## src/rtl/calc2_port_driver.sv

```systemverilog
// Purpose: plays one (cmd, op1, op2, tag) operation onto a calc2 request port, then returns the matching response.
// Latency: accept edge to rsp_valid is 3 + N cycles (N = WAIT cycles to the match, TIMEOUT_CYCLES on timeout).
// Backpressure: txn_ready is high only in IDLE; one transaction in flight, txn_valid ignored while busy.
module calc2_port_driver #(
    parameter int TIMEOUT_CYCLES = 10,
    parameter int CNT_W          = 4
) (
    input  logic        c_clk,
    input  logic        reset,
    input  logic        txn_valid,
    output logic        txn_ready,
    input  logic [3:0]  txn_cmd,
    input  logic [31:0] txn_op1,
    input  logic [31:0] txn_op2,
    input  logic [1:0]  txn_tag,
    output logic [3:0]  req_cmd_out,
    output logic [31:0] req_data_out,
    output logic [1:0]  req_tag_out,
    input  logic [1:0]  resp_in,
    input  logic [31:0] resp_data_in,
    input  logic [1:0]  resp_tag_in,
    output logic        rsp_valid,
    output logic [1:0]  rsp_resp,
    output logic [31:0] rsp_data,
    output logic [1:0]  rsp_tag,
    output logic        rsp_timeout
);

    typedef enum logic [2:0] {
        S_IDLE,
        S_CMD,
        S_DATA,
        S_WAIT,
        S_DONE
    } state_t;

    localparam logic [CNT_W:0] TO_LIM = (CNT_W + 1)'(TIMEOUT_CYCLES);

    state_t           state;
    state_t           state_nxt;
    logic [CNT_W-1:0] cnt;
    logic [CNT_W:0]   cnt_inc;
    logic [31:0]      op2_q;
    logic [1:0]       tag_q;
    logic             match;
    logic             expire;

    always_comb begin
        cnt_inc   = {1'b0, cnt} + 1'b1;
        match     = (resp_in != 2'd0) && (resp_tag_in == tag_q);
        expire    = (cnt_inc == TO_LIM);
        state_nxt = state;
        case (state)
            S_IDLE:  if (txn_valid) state_nxt = S_CMD;
            S_CMD:   state_nxt = S_DATA;
            S_DATA:  state_nxt = S_WAIT;
            S_WAIT:  if (match || expire) state_nxt = S_DONE;
            S_DONE:  state_nxt = S_IDLE;
            default: state_nxt = S_IDLE;
        endcase
    end

    always_ff @(posedge c_clk or negedge reset) begin
        if (!reset) begin
            state <= S_IDLE;
        end else begin
            state <= state_nxt;
        end
    end

    always_ff @(posedge c_clk or negedge reset) begin
        if (!reset) begin
            cnt          <= '0;
            op2_q        <= '0;
            tag_q        <= '0;
            txn_ready    <= 1'b1;
            req_cmd_out  <= '0;
            req_data_out <= '0;
            req_tag_out  <= '0;
            rsp_valid    <= 1'b0;
            rsp_resp     <= '0;
            rsp_data     <= '0;
            rsp_tag      <= '0;
            rsp_timeout  <= 1'b0;
        end else begin
            txn_ready <= (state_nxt == S_IDLE);
            // rsp_* are loaded on the WAIT exit edge, so they are already stable when the pulse rises
            rsp_valid <= (state == S_DONE);
            case (state)
                S_IDLE: begin
                    if (txn_valid) begin
                        op2_q        <= txn_op2;
                        tag_q        <= txn_tag;
                        req_cmd_out  <= txn_cmd;
                        req_data_out <= txn_op1;
                        req_tag_out  <= txn_tag;
                    end
                end
                S_CMD: begin
                    req_cmd_out  <= '0;
                    req_data_out <= op2_q;
                end
                S_DATA: begin
                    req_cmd_out  <= '0;
                    req_data_out <= '0;
                    req_tag_out  <= '0;
                    cnt          <= '0;
                end
                S_WAIT: begin
                    // a match on the expiring cycle takes priority over the timeout
                    if (match) begin
                        rsp_resp    <= resp_in;
                        rsp_data    <= resp_data_in;
                        rsp_tag     <= tag_q;
                        rsp_timeout <= 1'b0;
                    end else if (expire) begin
                        rsp_resp    <= '0;
                        rsp_data    <= '0;
                        rsp_tag     <= tag_q;
                        rsp_timeout <= 1'b1;
                        cnt         <= cnt_inc[CNT_W-1:0];
                    end else begin
                        cnt <= cnt_inc[CNT_W-1:0];
                    end
                end
                default: ;
            endcase
        end
    end

endmodule

```

## config.mk

```make
export PLATFORM = ihp-sg13g2
export DESIGN_NAME = calc2_port_driver
export DESIGN_NICKNAME = d
export VERILOG_FILES = /design/src/rtl/calc2_port_driver.sv
export SDC_FILE = /design/constraint.sdc
export NUM_CORES = 1
export LEC_CHECK = 0
export ABC_AREA = 1
export BUFFER_PORTS_ARGS = -buffer_cell sg13g2_buf_1
export CAP_MARGIN = 0
export CORE_MARGIN = 17
export CORE_UTILIZATION = 45
export DETAILED_ROUTE_END_ITERATION = 7
export PLACE_DENSITY = 0.74
export SETUP_SLACK_MARGIN = 0.05
export SKIP_LAST_GASP = 1
export SLEW_MARGIN = 30
export SYNTH_ARGS = -nofsm -noshare
export SYNTH_HDL_FRONTEND = slang
export SYNTH_SLANG_ARGS = --single-unit
```

## constraint.sdc

```tcl
create_clock -name c_clk -period 1.3 [get_ports c_clk]
set_input_delay 0.13 -clock c_clk [delete_from_list [all_inputs] [get_ports c_clk]]
set_output_delay 0.13 -clock c_clk [all_outputs]
set_load 0.05 [all_outputs]
```

==> results_dict.tcl, run 1 <==
set metrics [dict create \
    ys.warnings.count 1 \
    drt-pass1-iter-count 4 \
    p_comb_frac 0.271 \
    synth.most_common_cell "sg13g2_dfrbpq_1" \
    synth_cell_type_count 22 \
    worstMarginPinSlew_ps 257 \
    cts_tree "done" \
    insertion_delay_ps 360 \
    netlist_instances 466 \
    fp-row-count 37 \
    stdcell_count 856 \
    global_route.overflow_total 0 \
    numPlacedInstances 694 \
    critical_path.reg2reg.endpoint "req_data_out[20]" \
    ant_nets 0 \
    ys_seq_elements 118 \
    die-width_um 176 \
    grt_start_max_net_pins 17 \
    gp_congestion 0.576 \
    setup-tns-final_ps 0 \
    track_usage 0.112 \
    drt_wl_total_um 25300 \
    finClkSkew_ps 6.00 \
    crit_required_ps 1520 \
    cp_top_family "buffers and inverters" \
    netlist.top_cell.by_area "sg13g2_dfrbpq_1" \
    reg2regPathDepth 6 \
    floorplan.tapcells 0 \
    static_leakage_uw 0.510 \
    worst_ir_drop_vdd_mv 10.9 \
    max_freq_mhz 876 \
    maxSlewHeadroom 0.898 \
    first_pass_grt_wire_length_um 38800 \
    wire_per_inst_um 29.6 \
    antenna_found_initial 0 \
    critPathKind "reg2reg" \
    vias 5007 \
    initialDrtViolationCount 288 \
    sequential_cell_area_mm2 0.00578 \
    failed_checks "fanout limit" \
    synth.yosys.seq_area_share 0.638 \
    yosys-top-cells-count "sg13g2_dfrbpq_1, sg13g2_nand2_1, sg13g2_nand3_1, sg13g2_inv_1, sg13g2_o21ai_1" \
    hold_path.startpoint "txn_op1[13]" \
    design_area_mm2 0.0140 \
    dp_hpwl_um 16100 \
    placement.io_buffers 185 \
    min_delay_worst_endpoint "req_data_out[13]" \
    cts_made_buffers 49 \
    filler_cell_count 801 \
    timing.critical_path.buf_inv 3 \
    crit_fanout 8 \
    timing.critical_path.arrival_ps 1360 \
    clk_transition_reported_paths_ps 20 \
    setup.reg_to_reg.worst_slack_ps 160 \
    p_sw_frac 0.297 \
    multi_input_area_mm2 0.00271 \
    clock_sinks 118 \
    fanout_violations 1 \
    post-route-min-period_ps 1140 \
    final_max_slew_viol_count 0 \
    report.final.hold_viol_count 0 \
    power.density_mw_per_mm2 1250 \
    design.core.area_mm2 0.0198 \
    numnets_final 957 \
    drc_errors 0 \
    layout_overhead_on_the_synthesized_area_pct 55.0 \
    n_antenna_cell 0 \
    power_report.internal_total_uw 12300 \
    critical-path-top-cell-by-count "sg13g2_buf_1" \
    netlist_top_cells_area "sg13g2_dfrbpq_1, sg13g2_nand2_1, sg13g2_mux2_1" \
    crit_path_top_delay_cell "sg13g2_dfrbpq_2" \
    first_global_vias 5186 \
    total_switching_power_uw 5210 \
    cts.path.max_buffers 3 \
    synthFlopType "sg13g2_dfrbpq_1" \
    setup_violations 0 \
    min_path_type "in2reg" \
    detailed_place.area_mm2 0.0108 \
    die_height_um 176 \
    critPathCaptureType "register" \
    number_of_h_tree_levels 5 \
    hold-path-cell-count 3 \
    part_of_the_total_power_dissipated_in_sequential_elements 0.437 \
    netlist_area_mm2 0.00906 \
    cp-start-kind "register" \
    avgSynthCellArea_um2 19.4 \
    post_drt_via_cell_ratio 5.85 \
    status "complete, but fails checks" \
    layout_worst_path_cycle_share 0.878 \
    cap_viol_max_count 0 \
    design.die.area_mm2 0.0309 \
    floorplan.initialDensity 0.458 \
    timing.critical_path.slowest_cell_delay_ps 230 \
    grt_setup_unrepaired "false" \
    power.share.clock 0.292 \
    layout-drive-gt1-share 0.105 \
    critical_path_cell_by_cell "inv_2 -> nor3_2 -> buf_1 -> buf_1 -> a22oi_1 -> o21ai_1" \
    synth_top_area_frac 0.638 \
    timing.rr.start "state[0]" \
    ios 186 \
    cts_root_buf "sg13g2_buf_8" \
    synthesis.nets 575 \
]
-- per-stage QoR --
stage / power, uW / setup WS (ps) / hold WS, ps / util
floorplan: 10700 / 275 / 227 / -
global placement: 11900 / 104 / 279 / 0.544
detailed placement: 12100 / 41.5 / 283 / 0.545
CTS: 17400 / 60.4 / 1.22 / 0.707
global route: 18200 / 52.8 / 2.43 / 0.709
finish: 17600 / 158 / 25.2 / 0.709
-- final cells by class --
| type | instances | share of cell area |
|---|---|---|
| clock buffers | 49 | 0.107 |
| clock inverters | 10 | 0.00388 |
| inverters | 52 | 0.0205 |
| multi-input cells | 271 | 0.193 |
| flip-flops and latches | 118 | 0.412 |
| repair buffers | 356 | 0.264 |
-- placed cells by master, fill, tap and decap left out --
cell	instances
sg13g2_buf_4	5
sg13g2_a22oi_1	32
sg13g2_nor2_1	5
sg13g2_buf_16	16
sg13g2_nor2b_1	1
sg13g2_nand3_1	55
sg13g2_dfrbpq_1	116
sg13g2_buf_8	42
sg13g2_nand2b_1	1
sg13g2_dfrbpq_2	2
sg13g2_nor3_2	4
sg13g2_buf_1	226
sg13g2_o21ai_1	40
sg13g2_nand2_1	86
sg13g2_dlygate4sd3_1	100
sg13g2_xor2_1	2
sg13g2_nor3_1	1
sg13g2_buf_2	16
sg13g2_a21oi_1	2
sg13g2_and2_1	1
sg13g2_xnor2_1	3
sg13g2_nor2b_2	1
sg13g2_nand4_1	4
sg13g2_inv_2	3
sg13g2_mux2_1	32
sg13g2_nand2_2	1
sg13g2_inv_1	59
-- sequential cells by signal (all words and copies together), names as in the netlist --
name,flops
req_cmd_out,4
txn_ready,1
cnt,4
op2_q,32
rsp_resp,2
rsp_tag,2
req_data_out,32
tag_q,2
rsp_timeout,1
rsp_valid,1
req_tag_out,2
rsp_data,32
state,3
-- kinds of logic (layout without fill, tap and decap cells) --
logic type,count (synthesis),count (layout),share of synthesized area
compound gates,74,74,0.0804
buf+inv,77,467,0.0645
simple gates,160,160,0.145
flops,118,118,0.638
mux,32,32,0.0641
xor+xnor,5,5,0.00801
-- layer usage --
layer	wire length, um	up-vias	GRT usage
Metal2	13100	2357	0.286
Metal1	-	2441	-
Metal5	29	-	0
Metal4	1150	7	0.00394
Metal3	11000	202	0.170
-- power by group through the flow --
| stage | clock, uW | combinational (uW) | sequential (uW) |
|---|---|---|---|
| detailed placement | 0 | 4420 | 7670 |
| global placement | 0 | 4330 | 7620 |
| finish | 5130 | 4760 | 7660 |
| global route | 5340 | 5130 | 7770 |
| floorplan | 0 | 1720 | 8940 |
| CTS | 5150 | 4660 | 7640 |
-- tightest hold or removal path, cell delays in order --
cell and delay, ps:
sg13g2_buf_1 70, sg13g2_a22oi_1 80, sg13g2_o21ai_1 40
-- how the worst max path moves through the flow --
stage,endpoint,slack (ps),from,depth (start not counted)
after detailed placement,rsp_data[28],40,state[0],8
after global placement,rsp_resp[0],100,state[0],7
after CTS,rsp_resp[0],60,state[0],7
final,req_data_out[20],160,state[0],6
after global routing,rsp_data[4],50,state[1],8
after floorplan,rsp_data[16],270,state[0],7
-- repair_timing --
action                                 CTS  global route
setup buffers                            3             0
pin swaps                                0             2
gates resized for setup                  0            14
setup endpoints to repair                5            61
endpoints found under the hold margin  102             0
hold buffers                           100             0
(Power assumes the default switching activity.)
==> run 2, diff against run 1 <==
- PLACE_DENSITY: 0.74 -> 0.72
==> run 2 against run 1 <==
Net effect:
- critical path depth unchanged
- the run still ends with fanout limit unresolved
- core utilization down 0.50 points
- worst setup slack worse by 1.8 ps
- final cell count down 0.35%
- non-clock buffer count is 3 lower
- final area fell by 0.71%
- routed wire length is 2.1% lower
- worst hold slack lost 1.7 ps
- clock skew fell by 0.73 ps
- highest routed layer unchanged
- flip-flop and latch count unchanged
- clock-buffer cell count stayed put
==> results_dict.tcl, run 2 (same netlist as run 1, synthesis figures left out) <==
set metrics [dict create \
    sequential_cell_area_mm2 0.00578 \
    grt_start_max_net_pins 17 \
    layout_overhead_on_the_synthesized_area_pct 53.9 \
    numnets_final 954 \
    report.final.hold_viol_count 0 \
    design.core.area_mm2 0.0198 \
    max_freq_mhz 875 \
    post_drt_via_cell_ratio 5.69 \
    cts_made_buffers 49 \
    cts_root_buf "sg13g2_buf_8" \
    vias 4857 \
    timing.rr.start "state[2]" \
    worst_ir_drop_vdd_mv 45.9 \
    layout-drive-gt1-share 0.101 \
    first_global_vias 5112 \
    stdcell_count 853 \
    dp_hpwl_um 16000 \
    most_common_cell_after_layout_fill_and_taps_aside "sg13g2_buf_1" \
    design_area_mm2 0.0139 \
    final_max_slew_viol_count 0 \
    insertion_delay_ps 360 \
    setup_violations 0 \
    setup-tns-final_ps 0 \
    initialDrtViolationCount 370 \
    setup.worst_path.start "state[2]" \
    min_path_type "in2reg" \
    die_height_um 176 \
    detailed_place.area_mm2 0.0107 \
    cts_tree "done" \
    status "complete, but fails checks" \
    ios 186 \
    static_leakage_uw 0.509 \
    cts.path.max_buffers 3 \
    crit_required_ps 1520 \
    clk_transition_reported_paths_ps 30 \
    hold_path.startpoint "resp_in[0]" \
    global_route.overflow_total 0 \
    filler_cell_count 815 \
    first_pass_grt_wire_length_um 37800 \
    antenna_found_initial 0 \
    wire_per_inst_um 29.1 \
    gp_congestion 0.582 \
    failed_checks "fanout limit" \
    finClkSkew_ps 5.27 \
    multi_input_area_mm2 0.00270 \
    cp-start-kind "register" \
    biggestRegsByFlops "op2_q: 32 flops, req_data_out: 32 flops, rsp_data: 32 flops" \
    grt_setup_unrepaired "false" \
    placement.io_buffers 185 \
    numPlacedInstances 689 \
    drt-pass1-iter-count 5 \
    n_antenna_cell 0 \
    worstMarginPinSlew_ps 258 \
    crit_fanout 8 \
    floorplan.tapcells 0 \
    power.density_mw_per_mm2 1250 \
    most-common-layout-cells "sg13g2_buf_1, sg13g2_dfrbpq_1, sg13g2_dlygate4sd3_1" \
    number_of_h_tree_levels 5 \
    clock_sinks 118 \
    ant_nets 0 \
    floorplan.initialDensity 0.458 \
    critPathKind "reg2reg" \
    post-route-min-period_ps 1140 \
    drt_wl_total_um 24800 \
    drc_errors 0 \
    fp-row-count 37 \
    maxSlewHeadroom 0.897 \
    design.die.area_mm2 0.0309 \
    layout_worst_path_cycle_share 0.880 \
    track_usage 0.108 \
    cap_viol_max_count 0 \
    critPathCaptureType "register" \
    die-width_um 176 \
    timing.critical_path.arrival_ps 1360 \
    p_total_uw 17400 \
    fanout_violations 1 \
]
==> run 2: cell types whose count changed in the layout (fill, tap and decap cells not counted), sizes merged <==
cell	previous run	this run
buf	305	298
dlygate4sd3	100	104
==> run 2: metrics by stage <==
step,setup WS [ps],utilization,hold WS [ps]
2_1_floorplan,275,-,227
5_1_grt,52.4,0.704,23.6
3_5_place_dp,58.7,0.538,281
3_3_place_gp,118,0.538,278
4_1_cts,82.8,0.703,9.41
6_report,157,0.704,23.5
==> run 2: path summary, 6_finish.rpt <==
check                      slack, ps  cells after the start               to
setup / recovery                 160                      6  req_data_out[1]
hold / removal                    20                      5      rsp_resp[0]
setup reg to reg                 160                      6  req_data_out[1]
hold reg to reg                  280                      2     rsp_data[22]
max in group asynchronous        700                      3     rsp_data[22]
min in group asynchronous        130                      1        op2_q[30]
==> run 2: critical path: stages, from the launching register on <==
cell,delay (ps)
sg13g2_dfrbpq_1,240
sg13g2_nor3_2,120
sg13g2_buf_2,130
sg13g2_buf_2,130
sg13g2_buf_1,190
sg13g2_a22oi_1,130
sg13g2_o21ai_1,70
==> run 2: cell type report <==
class	instances	area share
multi-input cells	271	0.194
flip-flops and latches	118	0.415
inverters	52	0.0207
clock buffers	49	0.108
repair buffers	353	0.259
clock inverters	10	0.00390
==> run 2: timing repair <==
action                                 4_1_cts  5_1_grt
resized for setup                            0        9
setup endpoints to repair                    4       85
hold buffers                               104        0
pin swaps                                    1        2
endpoints found under the hold margin      106        0
setup buffers                                1        0
==> run 2: per-layer routing <==
layer   wire length, um  global-route usage  up-vias
Metal1                -                   -     2431
Metal2            13200               0.282     2265
Metal3            10600               0.159      159
Metal5               12                   0        -
Metal4              950             0.00554        2
==> run 2: where the power goes <==
part	total (uW)	switching, uW	internal (uW)
Combinational	4660	3140	1520
Sequential	7660	593	7070
Clock	5100	1440	3660
==> run 3, diff against run 2 <==
- GPL_TIMING_DRIVEN: not set -> 0
==> run 3 against run 2 <==
Net effect:
- the run still ends with fanout limit unresolved
- clock skew rose by 3.7 ps
- routed wire length rose by 7.5%
- via count increased by 6.4%
- final area increased by 2.5%
- power rose by 2.0%
- worst hold slack got worse by 4.1 ps
- register-to-register slack worse by 40 ps
- sequential share of layout area decreased by 0.98 points
- final cell count grew 3.4%
- global-route usage grew 0.64 points
- largest power group unchanged
- highest routed layer unchanged
==> results_dict.tcl, run 3 (same netlist as run 1, synthesis figures left out) <==
set metrics [dict create \
    status "complete, but fails checks" \
    failed_checks "fanout limit" \
    cts.path.max_buffers 3 \
    clock_sinks 118 \
    dp_hpwl_um 16500 \
    ant_nets 0 \
    power.density_mw_per_mm2 1240 \
    clk_transition_reported_paths_ps 30 \
    gp_congestion 0.575 \
    die_height_um 176 \
    grt_setup_unrepaired "false" \
    detailed_place.area_mm2 0.0107 \
    most_common_cell_after_layout_fill_and_taps_aside "sg13g2_buf_1" \
    n_antenna_cell 0 \
    cts_root_buf "sg13g2_buf_8" \
    p_total_uw 17800 \
    crit_fanout 8 \
    cts_tree "done" \
    track_usage 0.114 \
    numnets_final 983 \
    timing.critical_path.arrival_ps 1400 \
    global_route.overflow_total 0 \
    cap_viol_max_count 0 \
    worst_ir_drop_vdd_mv 13.5 \
    maxSlewHeadroom 0.898 \
    layout_overhead_on_the_synthesized_area_pct 57.8 \
    insertion_delay_ps 360 \
    reg2regPathDepth 7 \
    grt_start_max_net_pins 17 \
    hold-path-cell-count 5 \
    critical_path.reg2reg.endpoint "req_data_out[30]" \
    design_area_mm2 0.0143 \
    hold_path.startpoint "resp_in[0]" \
    wire_per_inst_um 30.2 \
    design.core.area_mm2 0.0198 \
    drc_errors 0 \
    report.final.hold_viol_count 0 \
    first_pass_grt_wire_length_um 39900 \
    finClkSkew_ps 8.98 \
    vias 5167 \
    final_max_slew_viol_count 0 \
    drt_wl_total_um 26700 \
    wirelength_metal2_um 14200 \
    min_path_type "in2reg" \
    highest_metal_layer_used_by_the_detailed_router "Metal5" \
    metal4_wirelength_um 1430 \
    static_leakage_uw 0.495 \
    critPathKind "reg2reg" \
    wl_metal3_um 11000 \
    layout-drive-gt1-share 0.118 \
    fp-row-count 37 \
    placement.io_buffers 185 \
    layout_worst_path_cycle_share 0.910 \
    worstMarginPinSlew_ps 257 \
    die-width_um 176 \
    floorplan.tapcells 0 \
    first_global_vias 5288 \
    critPathCaptureType "register" \
    fanout_violations 1 \
    setup_violations 0 \
    most-common-layout-cells "sg13g2_buf_1, sg13g2_dfrbpq_1, sg13g2_dlygate4sd3_1" \
    design.die.area_mm2 0.0309 \
    ios 186 \
    setup.reg_to_reg.worst_slack_ps 120 \
    max_freq_mhz 845 \
    drt-pass1-iter-count 5 \
    cp-start-kind "register" \
    crit_required_ps 1520 \
    biggestRegsByFlops "op2_q: 32 flops, req_data_out: 32 flops, rsp_data: 32 flops" \
    timing.rr.start "state[0]" \
    post-route-min-period_ps 1180 \
    floorplan.initialDensity 0.458 \
    min_delay_worst_endpoint "rsp_resp[0]" \
    post_drt_via_cell_ratio 5.86 \
    antenna_found_initial 0 \
    number_of_h_tree_levels 5 \
    cts_made_buffers 49 \
    initialDrtViolationCount 388 \
]
## run 3: critical path: stages (launching register included)
cell and delay (ps):
sg13g2_dfrbpq_2 210, sg13g2_inv_2 50, sg13g2_nor3_2 110, sg13g2_buf_2 130, sg13g2_buf_1 120, sg13g2_buf_1 210
sg13g2_a22oi_1 140, sg13g2_o21ai_1 80
## run 3: cell type report
class / instances / area [um^2]
Fill cell: 794 / 5510
Sequential cell: 118 / 5790
Timing Repair Buffer: 357 / 3640
Buffer: 25 / 301
Clock buffer: 49 / 1500
Multi-Input combinational cell: 271 / 2710
Clock inverter: 10 / 54.4
Inverter: 52 / 294
## run 3: metal layers
| metal | track usage | vias up |
|---|---|---|
| Metal1 | - | 2487 |
| Metal2 | 0.300 | 2475 |
| Metal3 | 0.168 | 201 |
| Metal4 | 0.00540 | 4 |
| Metal5 | 0 | - |
## run 3: worst max-delay path by stage
stage | startpoint | to | slack (ps) | depth (start not counted)
after floorplan | state[0] | rsp_data[16] | 270 | 7
after global placement | reset | rsp_data[30] | -1760 | 1
after detailed placement | state[0] | req_data_out[31] | -260 | 9
after CTS | state[2] | req_data_out[24] | 50 | 9
after global routing | cnt[0] | rsp_data[16] | 20 | 9
final | state[0] | req_data_out[30] | 120 | 7
## run 3: stage by stage
step / cells / setup WS [ps] / hold slack [ps] / util / TNS [ps]
3_5_place_dp: 697 / -262 / 285 / 0.542 / -9260
4_1_cts: 865 / 45.7 / 1.35 / 0.710 / 0
6_report: 882 / 117 / 19.5 / 0.722 / 0
2_1_floorplan: 466 / 275 / 227 / - / 0
3_3_place_gp: 651 / -1760 / 278 / 0.525 / -204450
5_1_grt: 882 / 22.2 / 23.9 / 0.722 / 0
## run 3: report_power, final
part	internal, uW	switching (uW)
clock	3660	1440
combinational	1700	3310
sequential	7070	590
## run 3: repair_timing
| action | in CTS | in global routing |
|---|---|---|
| setup buffers | 7 | 17 |
| resized for setup | 18 | 26 |
| hold buffers | 102 | 0 |
| pin swaps | 5 | 7 |
| setup endpoints to repair | 91 | 69 |
| endpoints found under the hold margin | 104 | 0 |
